`src/rtl/pipeline_skid_register_if.sv`:
```
// pipeline_skid_register_if
//   Valid/ready handshake bundle carrying one Size-bit word per transfer.
//   master: drives valid and data, receives ready.
//   slave:  receives valid and data, drives ready.
//   Signals:
//     valid  word on data is offered this cycle
//     ready  receiver accepts the offered word this cycle
//     data   Size-bit payload
interface pipeline_skid_register_if #(
  parameter int Size = 64
);
  logic            valid;
  logic            ready;
  logic [Size-1:0] data;

  modport master (
    output valid,
    output data,
    input  ready
  );

  modport slave (
    input  valid,
    input  data,
    output ready
  );
endinterface

```
`src/rtl/pipeline_skid_register.sv`:
```
// pipeline_skid_register
//   Elastic two-entry pipeline stage (main + skid register). Passes one word per
//   cycle under valid/ready and registers the upstream ready so the ready path
//   is cut between the neighbouring stages.
//   Ports:
//     clk    in   rising-edge clock
//     reset  in   asynchronous active-high reset (clears state and both registers)
//     flush  in   synchronous flush, discards held words, beats in_fire/out_fire
//     up     slave  side of the handshake: valid_i / ready_o / data_i
//     dn     master side of the handshake: valid_o / ready_i / data_o
//
//   state | meaning
//   ------+-------------------------------------------
//   EMPTY | no word held, data_o don't-care
//   BUSY  | main holds the oldest (only) word
//   FULL  | main holds oldest, skid holds the next one
module pipeline_skid_register #(
  parameter int Size = 64
) (
  input  logic                      clk,
  input  logic                      reset,
  input  logic                      flush,
  pipeline_skid_register_if.slave   up,
  pipeline_skid_register_if.master  dn
);

  typedef enum logic [1:0] {
    EMPTY = 2'd0,
    BUSY  = 2'd1,
    FULL  = 2'd2
  } state_t;

  state_t          state_q;
  state_t          state_d;
  logic [Size-1:0] main_q;
  logic [Size-1:0] skid_q;

  logic ready_int;
  logic valid_int;
  logic in_fire;
  logic out_fire;
  logic main_load;
  logic main_from_skid;
  logic skid_load;

  // Outputs decode from the state register only: no input-to-output path.
  assign ready_int = (state_q != FULL);
  assign valid_int = (state_q != EMPTY);

  assign up.ready = ready_int;
  assign dn.valid = valid_int;
  assign dn.data  = main_q;

  assign in_fire  = up.valid & ready_int;
  assign out_fire = valid_int & dn.ready;

  always_ff @(posedge clk or posedge reset) begin
    if (reset) begin
      state_q <= EMPTY;
    end else begin
      state_q <= state_d;
    end
  end

  always_comb begin
    state_d        = state_q;
    main_load      = 1'b0;
    main_from_skid = 1'b0;
    skid_load      = 1'b0;
    if (flush) begin
      // Held words are abandoned in place; contents are don't-care once EMPTY.
      state_d = EMPTY;
    end else begin
      case (state_q)
        EMPTY: begin
          if (in_fire) begin
            main_load = 1'b1;
            state_d   = BUSY;
          end
        end
        BUSY: begin
          if (in_fire && out_fire) begin
            main_load = 1'b1;
          end else if (in_fire) begin
            skid_load = 1'b1;
            state_d   = FULL;
          end else if (out_fire) begin
            state_d = EMPTY;
          end
        end
        FULL: begin
          // ready_o is low here, so only the drain side can fire.
          if (out_fire) begin
            main_load      = 1'b1;
            main_from_skid = 1'b1;
            state_d        = BUSY;
          end
        end
        default: begin
          state_d = EMPTY;
        end
      endcase
    end
  end

  always_ff @(posedge clk or posedge reset) begin
    if (reset) begin
      main_q <= '0;
      skid_q <= '0;
    end else begin
      if (main_load) begin
        main_q <= main_from_skid ? skid_q : up.data;
      end
      if (skid_load) begin
        skid_q <= up.data;
      end
    end
  end

endmodule

```
`src/flat_wrapper.sv`:
```
// flat-port wrapper written by rule: the top's interface ports become plain ports
module pipeline_skid_register_flat 
#(
  parameter int Size = 64
)
  (clk, reset, flush, up_valid, up_data, up_ready, dn_valid, dn_data, dn_ready);
  pipeline_skid_register_if #(.Size(Size)) up_i ();
  pipeline_skid_register_if #(.Size(Size)) dn_i ();
  input  logic clk;
  input  logic reset;
  input  logic flush;
  input wire logic [$bits(up_i.valid)-1:0] up_valid;
  input wire logic [$bits(up_i.data)-1:0] up_data;
  output wire logic [$bits(up_i.ready)-1:0] up_ready;
  output wire logic [$bits(dn_i.valid)-1:0] dn_valid;
  output wire logic [$bits(dn_i.data)-1:0] dn_data;
  input wire logic [$bits(dn_i.ready)-1:0] dn_ready;
  assign up_i.valid = up_valid;
  assign up_i.data = up_data;
  assign up_ready = up_i.ready;
  assign dn_valid = dn_i.valid;
  assign dn_data = dn_i.data;
  assign dn_i.ready = dn_ready;
  pipeline_skid_register #(.Size(Size)) u_core (.clk(clk), .reset(reset), .flush(flush), .up(up_i), .dn(dn_i));
endmodule
```
`config.mk`:
```
export PLATFORM = asap7
export DESIGN_NAME = pipeline_skid_register_flat
export DESIGN_NICKNAME = d
export VERILOG_FILES = /design/src/rtl/pipeline_skid_register_if.sv /design/src/rtl/pipeline_skid_register.sv /design/src/flat_wrapper.sv
export SDC_FILE = /design/constraint.sdc
export NUM_CORES = 1
export LEC_CHECK = 0
export BUFFER_PORTS_ARGS = -buffer_cell BUFx2_ASAP7_75t_R
export CAP_MARGIN = 20
export CORE_AREA = 1 1 14.6 21.5
export CORNER = WC
export DETAILED_ROUTE_END_ITERATION = 16
export DIE_AREA = 0 0 15.6 22.5
export PLACE_DENSITY = 0.66
export SLEW_MARGIN = 20
export SYNTH_ARGS = -nofsm -noshare
export SYNTH_HDL_FRONTEND = slang
export SYNTH_SLANG_ARGS = --single-unit
```
`constraint.sdc`:
```
# times in ps, capacitances in fF
create_clock -name clk -period 965 [get_ports clk]
set_input_delay 48.25 -clock clk [delete_from_list [all_inputs] [get_ports clk]]
set_output_delay 48.25 -clock clk [all_outputs]
set_load 0.5 [all_outputs]
```
`asap7_excerpts/config.mk`:
```
# From asap7/config.mk (excerpt)
# A value set with ?= is a default, which the design's own settings replace.
export DONT_USE_CELLS          = *x1p*_ASAP7* *xp*_ASAP7*
export DONT_USE_CELLS          += SDF* ICG*
export IO_PLACER_H             ?= M4
export IO_PLACER_V             ?= M5
export PLACE_DENSITY ?= 0.60
export MIN_ROUTING_LAYER       ?= M2
export MIN_CLK_ROUTING_LAYER   ?= M4
export MAX_ROUTING_LAYER       ?= M7
```
`asap7_excerpts/tech.lef`:
```
# From asap7/lef/asap7_tech_1x_201209.lef (excerpt)
LAYER M1
  TYPE ROUTING ;
  DIRECTION VERTICAL ;
  PITCH 0.036 ;
  WIDTH 0.018 ;
END M1
LAYER M2
  TYPE ROUTING ;
  DIRECTION HORIZONTAL ;
  WIDTH 0.018 ;
  PITCH 0.045 0.036 ;
END M2
LAYER M3
  TYPE ROUTING ;
  DIRECTION VERTICAL ;
  PITCH 0.036 ;
  WIDTH 0.018 ;
END M3
LAYER M4
  TYPE ROUTING ;
  DIRECTION HORIZONTAL ;
  PITCH 0.048 ;
  WIDTH 0.024 ;
END M4
LAYER M5
  TYPE ROUTING ;
  DIRECTION VERTICAL ;
  PITCH 0.048 ;
  WIDTH 0.024 ;
END M5
LAYER M6
  TYPE ROUTING ;
  DIRECTION HORIZONTAL ;
  PITCH 0.064 ;
  WIDTH 0.032 ;
END M6
LAYER M7
  TYPE ROUTING ;
  DIRECTION VERTICAL ;
  PITCH 0.064 ;
  WIDTH 0.032 ;
  TYPE ROUTING ;
  DIRECTION VERTICAL ;
END M7
# From asap7/lef/asap7sc7p5t_28_R_1x_220121a.lef (excerpt)
SITE asap7sc7p5t
  CLASS CORE ;
  SIZE 0.054 BY 0.270 ;
END asap7sc7p5t
```
`asap7_excerpts/setRC.tcl`:
```
# From asap7/setRC.tcl (excerpt)
# kohm/um and fF/um, for estimates until the routed wires are extracted.
set_layer_rc -layer M2 -resistance 4.62311E-02 -capacitance 1.84542E-01
set_layer_rc -layer M3 -resistance 3.63251E-02 -capacitance 1.53955E-01
set_layer_rc -layer M4 -resistance 2.03083E-02 -capacitance 1.89434E-01
set_layer_rc -layer M5 -resistance 1.93005E-02 -capacitance 1.71593E-01
set_layer_rc -layer M6 -resistance 1.18619E-02 -capacitance 1.76146E-01
set_layer_rc -layer M7 -resistance 1.25311E-02 -capacitance 1.47030E-01
set_wire_rc -signal -resistance 3.23151E-02 -capacitance 1.73323E-01
set_wire_rc -clock -resistance 5.13971E-02 -capacitance 1.44549E-01
```
`asap7_excerpts/cells.lib`:
```
/* An excerpt, not the whole library; the values are those that the flow read. It holds, for a
   selection of cell families, the type with the most total area after synthesis (run 1). Some cells
   of the worst setup path after layout (run 1) are included. Delay tables are given for some arcs
   of that path. Units and nominal conditions, the same in each file, are given once. Everything
   else is left out. */
/* asap7/lib/NLDM/asap7sc7p5t_AO_RVT_SS_nldm_211120.lib.gz */
library (asap7sc7p5t_AO_RVT_SS_nldm_211120) {
  delay_model : table_lookup;
  capacitive_load_unit (1,ff);
  leakage_power_unit : "1pW";
  time_unit : "1ps";
  voltage_unit : "1V";
  nom_temperature : 100;
  nom_voltage : 0.63;
  operating_conditions (PVT_0P63V_100C) {
    process : 1;
    temperature : 100;
    voltage : 0.63;
  }
  cell (AO21x1_ASAP7_75t_R) {
    area : 0.08748;
    leakage_power () {
      value : 1595.57;
    }
    pin (Y) {
      direction : output;
      function : "(A1 * A2) + (B)";
      max_capacitance : 46.08;
    }
    pin (A1) {
      direction : input;
      capacitance : 0.514506;
    }
    pin (A2) {
      direction : input;
      capacitance : 0.528252;
    }
    pin (B) {
      direction : input;
      capacitance : 0.529141;
    }
  }
}
/* asap7/lib/NLDM/asap7sc7p5t_INVBUF_RVT_SS_nldm_220122.lib.gz */
library (asap7sc7p5t_INVBUF_RVT_SS_nldm_211120) {
  lu_table_template (delay_template_7x7_x1) {
    variable_1 : input_net_transition;
    variable_2 : total_output_net_capacitance;
  }
  cell (BUFx2_ASAP7_75t_R) {
    area : 0.0729;
    pin (Y) {
      direction : output;
      function : "A";
      max_capacitance : 92.16;
      timing () {
        related_pin : "A";
        timing_sense : positive_unate;
        timing_type : combinational;
        cell_fall (delay_template_7x7_x1) {
          index_1 ("5, 10, 20, 40, 80, 160, 320");
          index_2 ("1.44, 2.88, 5.76, 11.52, 23.04, 46.08, 92.16");
          values ( \
            "27.6902, 32.3373, 40.2369, 54.6986, 82.7959, 138.678, 250.223", \
            "29.3422, 33.9744, 41.8852, 56.3616, 84.4575, 140.361, 251.908", \
            "32.9584, 37.607, 45.5072, 60.0092, 88.1342, 144.035, 255.588", \
            "39.9892, 44.6455, 52.5143, 66.8659, 94.9252, 150.788, 262.339", \
            "51.0861, 56.051, 64.2226, 78.8034, 106.827, 162.144, 273.686", \
            "65.5947, 71.0918, 79.6918, 94.6481, 122.853, 178.479, 288.892", \
            "84.2326, 90.3932, 99.7744, 115.247, 143.56, 199.475, 310.949" \
          );
        }
      }
    }
    pin (A) {
      direction : input;
      capacitance : 0.5065;
    }
  }
}
/* asap7/lib/NLDM/asap7sc7p5t_OA_RVT_SS_nldm_211120.lib.gz */
library (asap7sc7p5t_OA_RVT_SS_nldm_211120) {
  cell (OAI21x1_ASAP7_75t_R) {
    area : 0.11664;
    leakage_power () {
      value : 1909.21;
    }
    pin (Y) {
      direction : output;
      function : "(!A1 * !A2) + (!B)";
      max_capacitance : 46.08;
    }
    pin (A1) {
      direction : input;
      capacitance : 1.02824;
    }
    pin (A2) {
      direction : input;
      capacitance : 0.874367;
    }
    pin (B) {
      direction : input;
      capacitance : 1.16756;
    }
  }
}
/* asap7/lib/NLDM/asap7sc7p5t_SEQ_RVT_SS_nldm_220123.lib */
library (asap7sc7p5t_SEQ_RVT_SS_nldm_220123) {
  lu_table_template (delay_template_7x7) {
    variable_1 : input_net_transition;
    variable_2 : total_output_net_capacitance;
  }
  cell (DFFASRHQNx1_ASAP7_75t_R) {
    area : 0.37908;
    leakage_power () {
      value : 4004.39;
    }
    pin (QN) {
      direction : output;
      function : "IQN";
      max_capacitance : 46.08;
      timing () {
        related_pin : "CLK";
        timing_sense : non_unate;
        timing_type : rising_edge;
        cell_fall (delay_template_7x7) {
          index_1 ("5, 10, 20, 40, 80, 160, 320");
          index_2 ("0.72, 1.44, 2.88, 5.76, 11.52, 23.04, 46.08");
          values ( \
            "80.3453, 89.6984, 103.894, 124.444, 157.11, 215.258, 327.35", \
            "82.1774, 91.5516, 105.75, 126.286, 158.988, 217.08, 329.112", \
            "85.879, 95.2297, 109.433, 129.978, 162.66, 220.817, 332.963", \
            "92.7843, 102.134, 116.347, 136.878, 169.595, 227.733, 339.94", \
            "103.8, 113.186, 127.4, 147.952, 180.674, 238.76, 350.848", \
            "119.48, 128.851, 143.06, 163.615, 196.357, 254.443, 366.515", \
            "141.763, 151.05, 165.217, 185.76, 218.484, 276.574, 388.898" \
          );
        }
      }
    }
    pin (CLK) {
      direction : input;
      capacitance : 0.433982;
    }
    pin (D) {
      direction : input;
      capacitance : 0.527811;
    }
    pin (RESETN) {
      direction : input;
      capacitance : 0.704025;
    }
    pin (SETN) {
      direction : input;
      capacitance : 1.02641;
    }
    ff (IQN,IQNN) {
      clear : "!SETN";
      clocked_on : "CLK";
      next_state : "!D";
      preset : "!RESETN";
    }
  }
}
/* asap7/lib/NLDM/asap7sc7p5t_SIMPLE_RVT_SS_nldm_211120.lib.gz */
library (asap7sc7p5t_SIMPLE_RVT_SS_nldm_211120) {
  lu_table_template (delay_template_7x7_x1) {
    variable_1 : input_net_transition;
    variable_2 : total_output_net_capacitance;
  }
  cell (NAND2x1_ASAP7_75t_R) {
    area : 0.08748;
    pin (Y) {
      direction : output;
      function : "(!A) + (!B)";
      max_capacitance : 46.08;
      timing () {
        related_pin : "A";
        timing_sense : negative_unate;
        timing_type : combinational;
        cell_fall (delay_template_7x7_x1) {
          index_1 ("5, 10, 20, 40, 80, 160, 320");
          index_2 ("0.72, 1.44, 2.88, 5.76, 11.52, 23.04, 46.08");
          values ( \
            "10.402, 13.6025, 19.934, 32.554, 57.7606, 108.158, 208.919", \
            "12.0322, 15.2586, 21.6163, 34.2424, 59.4611, 109.865, 210.637", \
            "14.6827, 18.1063, 24.5065, 37.1576, 62.3612, 112.783, 213.525", \
            "18.3263, 22.4295, 29.7093, 42.6, 67.7948, 118.3, 218.948", \
            "23.3257, 28.7459, 37.6811, 52.6073, 78.271, 128.941, 229.611", \
            "28.8695, 36.6375, 48.7152, 67.6634, 98.083, 150.588, 250.867", \
            "33.6787, 45.0014, 62.3365, 88.6727, 127.749, 188.975, 294.827" \
          );
        }
      }
    }
    pin (A) {
      direction : input;
      capacitance : 0.924899;
    }
    pin (B) {
      direction : input;
      capacitance : 0.924444;
    }
  }
}
```
[Word level (Yosys, flattened, before mapping)]
Index checks and enable logic that the tools add are counted.
Word-level totals
  register bits: 130
  input port bits: 69
  output and inout bits: 66
  logic and storage cells: 34
Cells by class
  equality and inequality tests: 7
  multiplexer cells: 18
  bitwise logic cells: 2
  reduce and logical (&&, ||, !) cells: 4
Operator list (number)
  $mux 64: 1
  $mux 2: 6
  $mux 1: 9
  $ne 3x2->1 const B: 2
  $pmux 2 s3: 1
  $ne 4x2->1 const B: 1
  $reduce_and 4->1: 1
  $ne 3x3->1 const B: 1
  $pmux 1 s3: 1
  $and 1x1->1: 2
  $eq 2x1->1 const B: 1
  $eq 2x2->1 const B: 1
  $logic_not 2->1: 1
  $ne 2x2->1 const B: 1
  $reduce_bool 2->1: 1
  $logic_and 1x1->1: 1

[Depth between registers and ports, before layout]
Gate-level depths: netlist (run 1).
  word-level depth: 7
  mapped depth: 7
  depth with buffers taken out: 4

[Least setup slack after synthesis (run 1)]
Ideal clock, no wire load.
  path type: register to register
  start point: reg u_core.state_q[1]
  end point: reg u_core.main_q[0] (netlist: u_core.dn.data[0])
  setup time: 36.4 ps
  arrival time: 345.4 ps
  required time: 928.6 ps
  slack: 583.2 ps
  cell stages (with the launch flop): 7
  buffers on the path: 2
  clock period less this slack: 381.8 ps
  cell sequence: DFFASRHQNx1 -> OA211x2 -> AO21x2 -> BUFx6f -> BUFx4f -> AO21x1 -> OAI21x1
On the way
  cells in the longest elaborated chain, start to end: 6
  elaborated cells between the ends (all ways): 16
  classes of those cells: eq/ne: 3; mux: 8; bitwise: 2; reduce/logical: 3
RTL lines
  start: declaration: RTL line pipeline_skid_register.sv:33  | state_t state_q;
  start signal: assignment: RTL line pipeline_skid_register.sv:61  | state_q <= state_d;
  $ne 2x2->1 or $reduce_bool 2->1 (tied branches): RTL line pipeline_skid_register.sv:47, pipeline_skid_register.sv:48
  $and 1x1->1, on equally long branches: RTL line pipeline_skid_register.sv:54, pipeline_skid_register.sv:55
  $logic_and 1x1->1 or $mux 1 (tied branches): RTL line pipeline_skid_register.sv:82, pipeline_skid_register.sv:93
  $mux 1, on equally long branches: RTL line pipeline_skid_register.sv:82, pipeline_skid_register.sv:74
  $pmux 1 s3 or $mux 1 (tied branches): RTL line pipeline_skid_register.sv:74, pipeline_skid_register.sv:70
  $mux 1 or $mux 64 (tied branches): RTL line pipeline_skid_register.sv:70, pipeline_skid_register.sv:112
  end signal: assignment: RTL line pipeline_skid_register.sv:112  | main_q <= main_from_skid ? skid_q : up.data;
  end: declaration: RTL line pipeline_skid_register.sv:35  | logic [Size-1:0] main_q;
Parallel ways exist; a longest one is shown, timed or not.
A chain may end at the register's enable or synchronous reset.

[Worst setup path in the final report (run 1)]
  start point: reg u_core.state_q[1]
  end point: out up_ready
On the way
  cells in the longest elaborated chain, start to end: 1
RTL lines
  $ne 2x2->1: RTL line pipeline_skid_register.sv:47  | assign ready_int = (state_q != FULL);
  end: declaration: RTL line flat_wrapper.sv:14  | output wire logic [$bits(up_i.ready)-1:0] up_ready;
Every way passes these cells.

[The excerpt's cells in the synthesized netlist (run 1)]
Cells by type
  DFFASRHQNx1: number 130, area 49.280 um2
  AO21x1: number 129, area 11.285 um2
  OAI21x1: number 65, area 7.582 um2
  NAND2x1: number 69, area 6.036 um2
  BUFx2: number 36, area 2.624 um2
  types not in the excerpt (16): number 307, area 25.734 um2
  all cells: number 736, area 102.541 um2

[Worst setup path after layout (run 1), arc by arc]
With extracted wires. A load is pins plus wire; the timer also models wire resistance, so a delay can differ from the table's value at that load.
Launch
  path type: register to output
  launch clock arrival: 123.2 ps
Arc by arc
  DFFASRHQNx1: pins CLK -> QN, edge in and out rise -> fall, input wire delay 0.0 ps, slew at the input 21.6 ps, load capacitance 5.50 fF, cell delay 128.5 ps, output arrival 251.7 ps
  INVx3: pins A -> Y, edge in and out fall -> rise, input wire delay 0.3 ps, slew at the input 86.9 ps, load capacitance 22.77 fF, cell delay 81.4 ps, output arrival 333.4 ps
  BUFx2: pins A -> Y, edge in and out rise -> rise, input wire delay 3.8 ps, slew at the input 128.3 ps, load capacitance 25.78 fF, cell delay 133.1 ps, output arrival 470.2 ps
  NAND2x1: pins A -> Y, edge in and out rise -> fall, input wire delay 4.4 ps, slew at the input 200.2 ps, load capacitance 1.89 fF, cell delay 42.8 ps, output arrival 517.4 ps
  BUFx2: pins A -> Y, edge in and out fall -> fall, input wire delay 0.1 ps, slew at the input 66.3 ps, load capacitance 1.01 fF, cell delay 45.8 ps, output arrival 563.4 ps
At the end point
  arrival time: 563.5 ps
  required time: 916.7 ps
  slack: 353.3 ps

==> impl_results.md, run 1 <==
- Via density: 6.34
- Seq/Total Area, Yosys: 48.1%
- Final GP Congestion: 0.537
- Layout cell share with drive strength beyond 1: 36.4%
- Detailed Place HPWL: 1.46 mm
- Fillers: 1,446
- Crit path time final: 612 ps
- Fmax: 1630 MHz
- Async SR Flop Fraction: 100%
- DR WL/cell: 1.88 um
- # IOs: 135
- Run status: finished clean
- Cell Area, Placed: 116 um2
- Total CTS buffers: 17
- RR Endpoint: u_core.dn.data[4]
- Hold Path Cell Cnt: 5
- Clk root buf: BUFx4
- Die outline width: 15.6 um
- # port buffers: 134
- Relative slew slack: 23.4%
- Worst Skew: 7.12 ps
- Mapped Cells: 736
- R2r startpoint: u_core.state_q[0]
- Remaining DRCs: 0
- CTS Buffer Depth: 2
- Worst Tran Pin Value: 245 ps
- Crit. End Element: primary output
- Power Dens Cells: 3090 nW/um2
- Worst-path clk slew: 22 ps
- Ant diodes: 0
- Setup_tns: 0 ps
- Final Max Tran Viols: 0
- RSZ-0062 raised after global routing: no
- Final Cell Area: 135 um2
- Iter 0 DRT Violations: 208
- Placeable Area: 274 um2
- Congestion Overflow GR: 0
- Vias in the first global route: 7,687
- Arr. time, crit path: 564 ps
- Main flop type after synthesis: DFFASRHQNx1
- CTS tree: built
- Crit-path max FO: 36
- Layout area overhead: 31.6%
- Crit path cell chain: INVx3, BUFx2, NAND2x1, BUFx2
- Via count: 8,154
- Yosys reg bits: 130
- Final WL: 2.42 mm
- Drt pass-1 iters: 4
- Reg2reg setup slack: 376 ps
- Initial core utilization: 37.4%
- CP Data Required Time: 917 ps
- Multi-input combinational cell area: 39.9 um2
- Reg2reg path depth: 6
- Cell with the most instances on the worst path: BUFx2
- Cell Rows: 75
- Final Hold Fails: 0
- Post-CTS Setup Repair Bufs: 0
- Largest net degree at the start of global routing: 92
- First-pass GRT wire length: 3.81 mm
- Type of origin of the critical path: flop
- Slowest-stage cell, CP: BUFx2
- Final net count: 1,192
- Syn. warnings: 1
- Number of max-cap violations: 0
- Antenna Nets Post-Route: 0
- Die height: 22.5 um
- Max VDD drop: 1.26 mV
- Final setup viols: 0
- Register area: 49.3 um2
- Global Route Usage Sum: 8.42%
- Hold Path Sink: u_core.dn.data[23]
- LEAKAGE: 1280 nW
- Worst-Skew Late Latency: 124 ps
- HP Class: input pin to flop
- Hold Crit Start: up_data[23]
- Period utilization: 63.4%
- Die Area: 351 um2
- CP Class: flop to primary output
- Worst path max stage delay: 133 ps
- Syn_area_per_cell: 0.139 um2
- Post-synthesis cell type count: 21
- TritonCTS Sinks: 130
- H-Tree Depth: 4
- Mapped cell area: 103 um2
-- per-stage QoR --
step | util (%) | setup slack (ps) | total power [mW] | hold slack, ps | std cells
after floorplan | - | 299 | 0.245 | 40.9 | 865
after global placement | 42.3 | 391 | 0.266 | 81.0 | 1090
after detailed placement | 42.4 | 385 | 0.267 | 81.8 | 1092
after CTS | 48.3 | 351 | 0.417 | 0.0308 | 1268
after global routing | 49.2 | 323 | 0.431 | 0.0140 | 1286
final | 49.2 | 353 | 0.417 | 4.15 | 1286
-- how the worst max path moves through the flow --
stage                          to         startpoint
2_1_floorplan   u_core.dn.data[0]              reset
3_3_place_gp   u_core.dn.data[33]  u_core.state_q[1]
3_5_place_dp    u_core.dn.data[4]  u_core.state_q[1]
4_1_cts                  up_ready  u_core.state_q[1]
5_1_grt                  up_ready  u_core.state_q[1]
6_report                 up_ready  u_core.state_q[1]
-- registers in the layout, indices dropped and copies added, names as in the netlist --
signal	cells
u_core.skid_q	64
u_core.state_q	2
u_core.dn.data	64
-- cells by family (layout without fill, tap and decap cells) --
logic type	Yosys count	after routing	share of synthesized area (%)
AOI/OAI and AO/OA	262	262	25.2
buffers and inverters	204	475	13.0
DFF	130	130	48.1
other	1	130	0.0427
and+or+nand+nor	139	139	13.7
-- layout by cell type, fill, tap and decap left out --
cell type / n
BUFx3: 3
BUFx8: 5
OA211x2: 1
NOR2x1: 1
OR3x1: 1
DFFASRHQNx1: 130
INVx1: 130
AO21x1: 129
BUFx4: 1
BUFx2: 298
AND5x1: 64
AND2x2: 1
AO21x2: 1
OR4x1: 2
BUFx16f: 4
INVx4: 4
OAI21x1: 65
BUFx5: 3
INVx3: 3
AND3x1: 1
OA21x2: 66
TIEHIx1: 130
BUFx10: 24
NAND2x1: 69
-- synthesized netlist by cell type (2+ instances only) --
cell type / number / share of area (%)
OA21x2: 66 / 6.6
BUFx2: 36 / 2.6
AO21x1: 129 / 11
DFFASRHQNx1: 130 / 48
OR4x1: 2 / 0.20
BUFx6f: 8 / 1.1
OAI21x1: 65 / 7.4
AND5x1: 64 / 7.3
INVx1: 133 / 5.7
NAND2x1: 69 / 5.9
BUFx3: 13 / 1.1
BUFx4f: 7 / 0.80
BUFx12f: 6 / 1.5
-- per-layer routing --
| layer | routed length (um) | vias up | global-route usage, % |
|---|---|---|---|
| M7 | 0 | - | 0 |
| M6 | 0 | 0 | 0 |
| M5 | 103 | 0 | 3.13 |
| M4 | 191 | 115 | 2.36 |
| M3 | 1260 | 464 | 18.1 |
| M2 | 862 | 4456 | 17.4 |
| M1 | - | 3119 | - |
-- cell type report --
cell class | count | area share, %
Clock buffer | 28 | 4.05
Clock inverter | 4 | 0.238
Inverter | 133 | 4.40
Multi-Input combinational cell | 401 | 29.5
Sequential cell | 130 | 36.5
Tap cell | 150 | 3.24
Tie cell | 130 | 4.21
Timing Repair Buffer | 310 | 17.8
-- where the power goes --
| group | total [mW] | switching [mW] | internal [mW] |
|---|---|---|---|
| Combinational | 0.106 | 0.0465 | 0.0590 |
| Sequential | 0.169 | 0.0179 | 0.150 |
| Clock | 0.142 | 0.0498 | 0.0923 |
-- worst max-delay path, delay by kind of cell (launching register included) --
family | cells | cell delay (ps)
DFF | 1 | 128
and+or+nand+nor | 1 | 43
buffers and inverters | 3 | 260
-- timing repair --
item | 4_1_cts | 5_1_grt
hold endpoints to repair | 176 | 14
gates resized for setup | 0 | 0
hold buffers | 144 | 14
Power figures use the tool's default switching activity.
==> run 2, diff against run 1 <==
Settings changed: PLACE_DENSITY 0.66 to 0.68.
Clock period 965 ps to 490 ps, I/O delays scaled along.
==> run 2 against run 1 <==
Sequential cell count stayed put. First-iteration DRC count down 28%. Hold slack better by 1.3 ps. Combinational power is 130% higher. Highest routed layer unchanged. Utilization rose by 2.0 points. Die area did not move.
==> impl_results.md, run 2 (synthesized netlist as in run 1, its figures left out) <==
- Run status: finished clean (unchanged)
- Final hold slack: 5.45 ps (was 4.15 ps)
- CTS tree: built (unchanged)
- Final Max Tran Viols: 0 (unchanged)
- Place WS: 76.5 ps (was 385 ps)
- Arr. time, crit path: 426 ps (was 564 ps)
- Worst Skew: 8.74 ps (was 7.12 ps)
- Placeable Area: 274 um2 (unchanged)
- Post-CTS Setup Repair Bufs: 0 (unchanged)
- DR WL/cell: 1.82 um (was 1.88 um)
- Global Route Usage Sum: 8.84% (was 8.42%)
- Final net count: 1,276 (was 1,192)
- Dpl cells: 1,104 (was 1,092)
- Remaining DRCs: 0 (unchanged)
- Total CTS buffers: 17 (unchanged)
- GR peak layer: M3 (unchanged)
- Final setup viols: 0 (unchanged)
- Int Pwr: 604 uW (was 302 uW)
- Worst Tran Pin Value: 164 ps (was 245 ps)
- Clk root buf: BUFx4 (unchanged)
- Layout cell share with drive strength beyond 1: 40.7% (was 36.4%)
- Final WL: 2.49 mm (was 2.42 mm)
- LEAKAGE: 1350 nW (was 1280 nW)
- Vias in the first global route: 8,211 (was 7,687)
- Crit path time final: 451 ps
- Commonest non-fill, non-tap cell in the layout: BUFx2 (unchanged)
- Cell Rows: 75 (unchanged)
- CTS Buffer Depth: 2 (unchanged)
- Final Hold Fails: 0 (unchanged)
- Largest net degree at the start of global routing: 78 (was 92)
- P_sw: 229 uW (was 114 uW)
- Detailed Place HPWL: 1.51 mm (was 1.46 mm)
- Die Area: 351 um2 (unchanged)
- M2 GRT Util: 18.2% (was 17.4%)
- Fmax: 2220 MHz
- Drt pass-1 iters: 4 (unchanged)
- Post-route setup slack: 39.5 ps (was 353 ps)
- Flop pwr share: 39.8% (was 40.4%)
- Final GP Congestion: 0.545 (was 0.537)
- First-pass GRT wire length: 4.03 mm (was 3.81 mm)
- HP Class: input pin to flop (unchanged)
- Combinational power share: 29.2% (was 25.5%)
- CP Class: flop to primary output (unchanged)
- Layout area overhead: 36.9% (was 31.6%)
- M2 Routed Length: 871 um (was 862 um)
- M4 usage: 2.42% (was 2.36%)
- Setup_tns: 0 ps (unchanged)
- Power, Total: 834 uW (was 417 uW)
- M4 wire length: 204 um (was 191 um)
- H-Tree Depth: 4 (unchanged)
- Routing usage on M3: 19.3% (was 18.1%)
- Relative slew slack: 48.9% (was 23.4%)
- Fillers: 1,403 (was 1,446)
- Type of origin of the critical path: flop (unchanged)
- Die outline width: 15.6 um (unchanged)
- Power Dens Cells: 5940 nW/um2 (was 3090 nW/um2)
- Worst-Skew Late Latency: 126 ps (was 124 ps)
- Period utilization: 91.9%
- Layout Cells excl Fill: 1,368 (was 1,286)
- Initial core utilization: 37.4% (unchanged)
- Antenna Nets Post-Route: 0 (unchanged)
- Number of max-cap violations: 0 (unchanged)
- Iter 0 DRT Violations: 149 (was 208)
- CP Data Required Time: 466 ps (was 917 ps)
- Crit-path max FO: 65 (was 36)
- TritonCTS Sinks: 130 (unchanged)
- # IOs: 135 (unchanged)
- Max VDD drop: 1.92 mV (was 1.26 mV)
- RSZ-0062 raised after global routing: no (unchanged)
- Die height: 22.5 um (unchanged)
- Via density: 6.21 (was 6.34)
- Sw Ratio: 27.5% (was 27.4%)
- Via count: 8,494 (was 8,154)
- Detail Route M3 WL: 1.31 mm (was 1.26 mm)
- Most frequent cells in the layout: BUFx2 (378), INVx1 (130), DFFASRHQNx1 (130), TIEHIx1 (130), AO21x1 (129) (was BUFx2 (298), INVx1 (130), DFFASRHQNx1 (130), TIEHIx1 (130), AO21x1 (129))
- Worst-path clk slew: 21 ps (was 22 ps)
- Ant diodes: 0 (unchanged)
- Crit. End Element: primary output (unchanged)
- Congestion Overflow GR: 0 (unchanged)
- # port buffers: 134 (unchanged)
- Power share of the clock group: 31.0% (was 34.1%)
run 2: layout make-up:
type                       count  area, um2  area share (%)
tie                          130       5.69            4.05
timing repair buffer         394       30.0            21.4
inverter                     133       5.95            4.24
multi-input combinational    401       39.9            28.4
tap                          150       4.37            3.12
clock inverter                 2      0.146           0.104
clock buffer                  28       5.07            3.61
sequential                   130       49.3            35.1
run 2: final timing paths:
path | from | endpoint | slack, ps | cells after the start
hold reg to reg | u_core.dn.data[17] | u_core.dn.data[17] | 100 | 2
max in group asynchronous | reset | u_core.skid_q[55] | 323 | 8
hold / removal | up_data[6] | u_core.dn.data[6] | 5 | 6
min in group asynchronous | reset | u_core.skid_q[16] | 16 | 6
setup / recovery | u_core.state_q[1] | up_ready | 39 | 4
setup reg to reg | u_core.state_q[1] | u_core.skid_q[57] | 45 | 6
run 2: metrics by stage:
stage / area, um2 / util, %
global placement: 118 / 42.8
detailed placement: 118 / 42.8
floorplan: 108 / -
global route: 140 / 51.1
CTS: 139 / 50.5
finish: 140 / 51.1
run 2: worst max-delay path, stage by stage (launching register included):
cell,delay [ps]
DFFASRHQNx1,116
INVx3,25
BUFx6f,76
NAND2x1,41
BUFx2,39
run 2: metal layers:
metal / vias to the layer above / part of all wire (%)
M7: - / 0
M6: 0 / 0
M5: 0 / 4.4
M4: 103 / 8.2
M3: 492 / 52
M2: 4614 / 35
M1: 3285 / -
run 2: repair_timing:
action,in CTS,in global routing
hold endpoints to repair,204,22
hold buffers,217,15
resized for setup,0,2
endpoints found under the setup margin,0,2
run 2: power by group through the flow:
stage          Combinational (mW)  Clock, mW  Sequential, mW
6_report                    0.244      0.259           0.332
5_1_grt                     0.258      0.273           0.335
4_1_cts                     0.240      0.264           0.332
3_5_place_dp                0.191          0           0.336
3_3_place_gp                0.189          0           0.335
2_1_floorplan               0.150          0           0.330
==> run 3, diff against run 2 <==
Settings changed: REMOVE_ABC_BUFFERS set to 1.
==> run 3 against run 2 <==
Register-to-register slack lost 22 ps. Worst setup slack lost 16 ps. Design area is essentially flat. First-iteration DRC count grew 54%. Die area is the same.
==> impl_results.md, run 3 (synthesized netlist as in run 1, its figures left out) <==
- Cell Rows: 75 (unchanged)
- Power Dens Cells: 6070 nW/um2 (was 5940 nW/um2)
- Final net count: 1,278 (was 1,276)
- Layout cell share with drive strength beyond 1: 40.9% (was 40.7%)
- # port buffers: 134 (unchanged)
- Congestion Overflow GR: 0 (unchanged)
- Combinational power share: 28.5% (was 29.2%)
- Post-route setup slack: 23.1 ps (was 39.5 ps)
- Relative slew slack: 27.9% (was 48.9%)
- RSZ-0062 raised after global routing: no (unchanged)
- Period utilization: 95.3% (was 91.9%)
- Detail Route M3 WL: 1.33 mm (was 1.31 mm)
- Worst path max stage delay: 102 ps (was 116 ps)
- Total CTS buffers: 17 (unchanged)
- P_sw: 234 uW (was 229 uW)
- Clk root buf: BUFx4 (unchanged)
- Buffers & Inverters on Critical Path: 3 (unchanged)
- Register area: 49.3 um2 (unchanged)
- HP Class: input pin to flop (unchanged)
- Setup_tns: 0 ps (unchanged)
- Largest net degree at the start of global routing: 66 (was 78)
- Die Area: 351 um2 (unchanged)
- Crit path cell chain: BUFx2, INVx3, AO21x2, NAND2x1, BUFx6f, OAI21x1 (was INVx3, BUFx6f, NAND2x1, BUFx2)
- Flop pwr share: 38.9% (was 39.8%)
- Crit. End Element: flop (was primary output)
- Worst Tran Pin Value: 231 ps (was 164 ps)
- Worst-path clk slew: 22 ps (was 21 ps)
- Final setup viols: 0 (unchanged)
- # IOs: 135 (unchanged)
- Via density: 6.22 (was 6.21)
- Place WS: 80.0 ps (was 76.5 ps)
- Number of max-cap violations: 0 (unchanged)
- Worst Skew: 6.91 ps (was 8.74 ps)
- Iter 0 DRT Violations: 230 (was 149)
- H-Tree Depth: 4 (unchanged)
- Final WL: 2.50 mm (was 2.49 mm)
- M4 wire length: 217 um (was 204 um)
- Placeable Area: 274 um2 (unchanged)
- CP Data Required Time: 574 ps (was 466 ps)
- Detailed Place HPWL: 1.48 mm (was 1.51 mm)
- Crit-path max FO: 42 (was 65)
- Type of origin of the critical path: flop (unchanged)
- CTS tree: built (unchanged)
- Commonest non-fill, non-tap cell in the layout: BUFx2 (unchanged)
- Final GP Congestion: 0.536 (was 0.545)
- TritonCTS Sinks: 130 (unchanged)
- Global Route Usage Sum: 8.75% (was 8.84%)
- Multi-input combinational cell area: 39.9 um2 (unchanged)
- Drt pass-1 iters: 4 (unchanged)
- Run status: finished clean (unchanged)
- Sw Ratio: 27.5% (about the same)
- CTS Buffer Depth: 2 (unchanged)
- Max VDD drop: 2.31 mV (was 1.92 mV)
- Final Hold Fails: 0 (unchanged)
- Final Max Tran Viols: 0 (unchanged)
- Remaining DRCs: 0 (unchanged)
- Slowest-stage cell, CP: DFFASRHQNx1 (unchanged)
- Antenna Nets Post-Route: 0 (unchanged)
- Layout area overhead: 36.8% (was 36.9%)
- Ant diodes: 0 (unchanged)
- LEAKAGE: 1350 nW (about the same)
- Arr. time, crit path: 551 ps (was 426 ps)
- Power share of the clock group: 32.6% (was 31.0%)
- Initial core utilization: 37.4% (unchanged)
- CP delay by family, top: buffers and inverters (unchanged)
- Die height: 22.5 um (unchanged)
- Die outline width: 15.6 um (unchanged)
- Int Pwr: 616 uW (was 604 uW)
- M2 Routed Length: 852 um (was 871 um)
- First-pass GRT wire length: 3.98 mm (was 4.03 mm)
- Fillers: 1,456 (was 1,403)
- Worst-Skew Late Latency: 124 ps (was 126 ps)
- Most frequent cells in the layout: BUFx2 (384), INVx1 (130), DFFASRHQNx1 (130), TIEHIx1 (130), AO21x1 (129) (was BUFx2 (378), INVx1 (130), DFFASRHQNx1 (130), TIEHIx1 (130), AO21x1 (129))
- DR WL/cell: 1.82 um (about the same)
- Via count: 8,536 (was 8,494)
- CTS resizes: 0 (unchanged)
- Fmax: 2140 MHz (was 2220 MHz)
- CP Class: flop to flop (was flop to primary output)
- Crit path time final: 467 ps (was 451 ps)
- Vias in the first global route: 8,159 (was 8,211)
==> run 3: power groups by stage <==
stage / Sequential [mW] / Combinational [mW] / Clock (mW)
final: 0.332 / 0.242 / 0.277
after global routing: 0.335 / 0.257 / 0.292
after CTS: 0.331 / 0.240 / 0.282
after detailed placement: 0.336 / 0.190 / 0
after global placement: 0.335 / 0.188 / 0
after floorplan: 0.334 / 0.140 / 0
==> run 3: worst register-to-register path, delay by kind of cell, from the launching register on <==
family,cells,stage delay [ps]
buffers and inverters,3,180
AOI/OAI and AO/OA,2,123
DFF,1,102
and+or+nand+nor,1,22
==> run 3: final timing paths <==
path / slack (ps) / cells after the start / to / startpoint
hold / removal: 7 / 6 / u_core.dn.data[21] / up_data[21]
max in group asynchronous: 318 / 6 / u_core.dn.data[34] / reset
hold reg to reg: 99 / 2 / u_core.dn.data[13] / u_core.dn.data[13]
min in group asynchronous: 21 / 5 / u_core.skid_q[10] / reset
setup / recovery: 23 / 6 / u_core.dn.data[38] / u_core.state_q[1]
setup reg to reg: 23 / 6 / u_core.dn.data[38] / u_core.state_q[1]
==> run 3: timing repair <==
item | CTS | global route
endpoints found under the hold margin | 184 | 20
setup buffers | 0 | 0
endpoints found under the setup margin | 1 | 0
hold buffers | 223 | 20
==> run 3: layer usage <==
metal,track usage (%),vias up,part of all wire (%)
M4,2.60,100,8.7
M6,0,0,0
M7,0,-,0
M5,3.09,0,4.0
M3,18.9,493,53
M2,18.1,4652,34
M1,-,3291,-
==> run 3: cell type report <==
| class | count | area share, % |
|---|---|---|
| Clock inverter | 4 | 0.239 |
| Multi-Input combinational cell | 401 | 28.4 |
| Tap cell | 150 | 3.12 |
| Inverter | 133 | 4.23 |
| Tie cell | 130 | 4.05 |
| Timing Repair Buffer | 396 | 21.0 |
| Sequential cell | 130 | 35.1 |
| Clock buffer | 28 | 3.82 |
==> run 3: through the flow <==
step	total power, mW	hold slack [ps]	cell area [um2]	util, %	cells
2_1_floorplan	0.473	17.1	101	-	794
3_3_place_gp	0.523	58.5	117	42.6	1098
3_5_place_dp	0.525	59.5	117	42.6	1098
4_1_cts	0.853	0.00637	139	50.6	1352
5_1_grt	0.883	0.0508	140	51.1	1372
6_report	0.852	6.56	140	51.1	1372
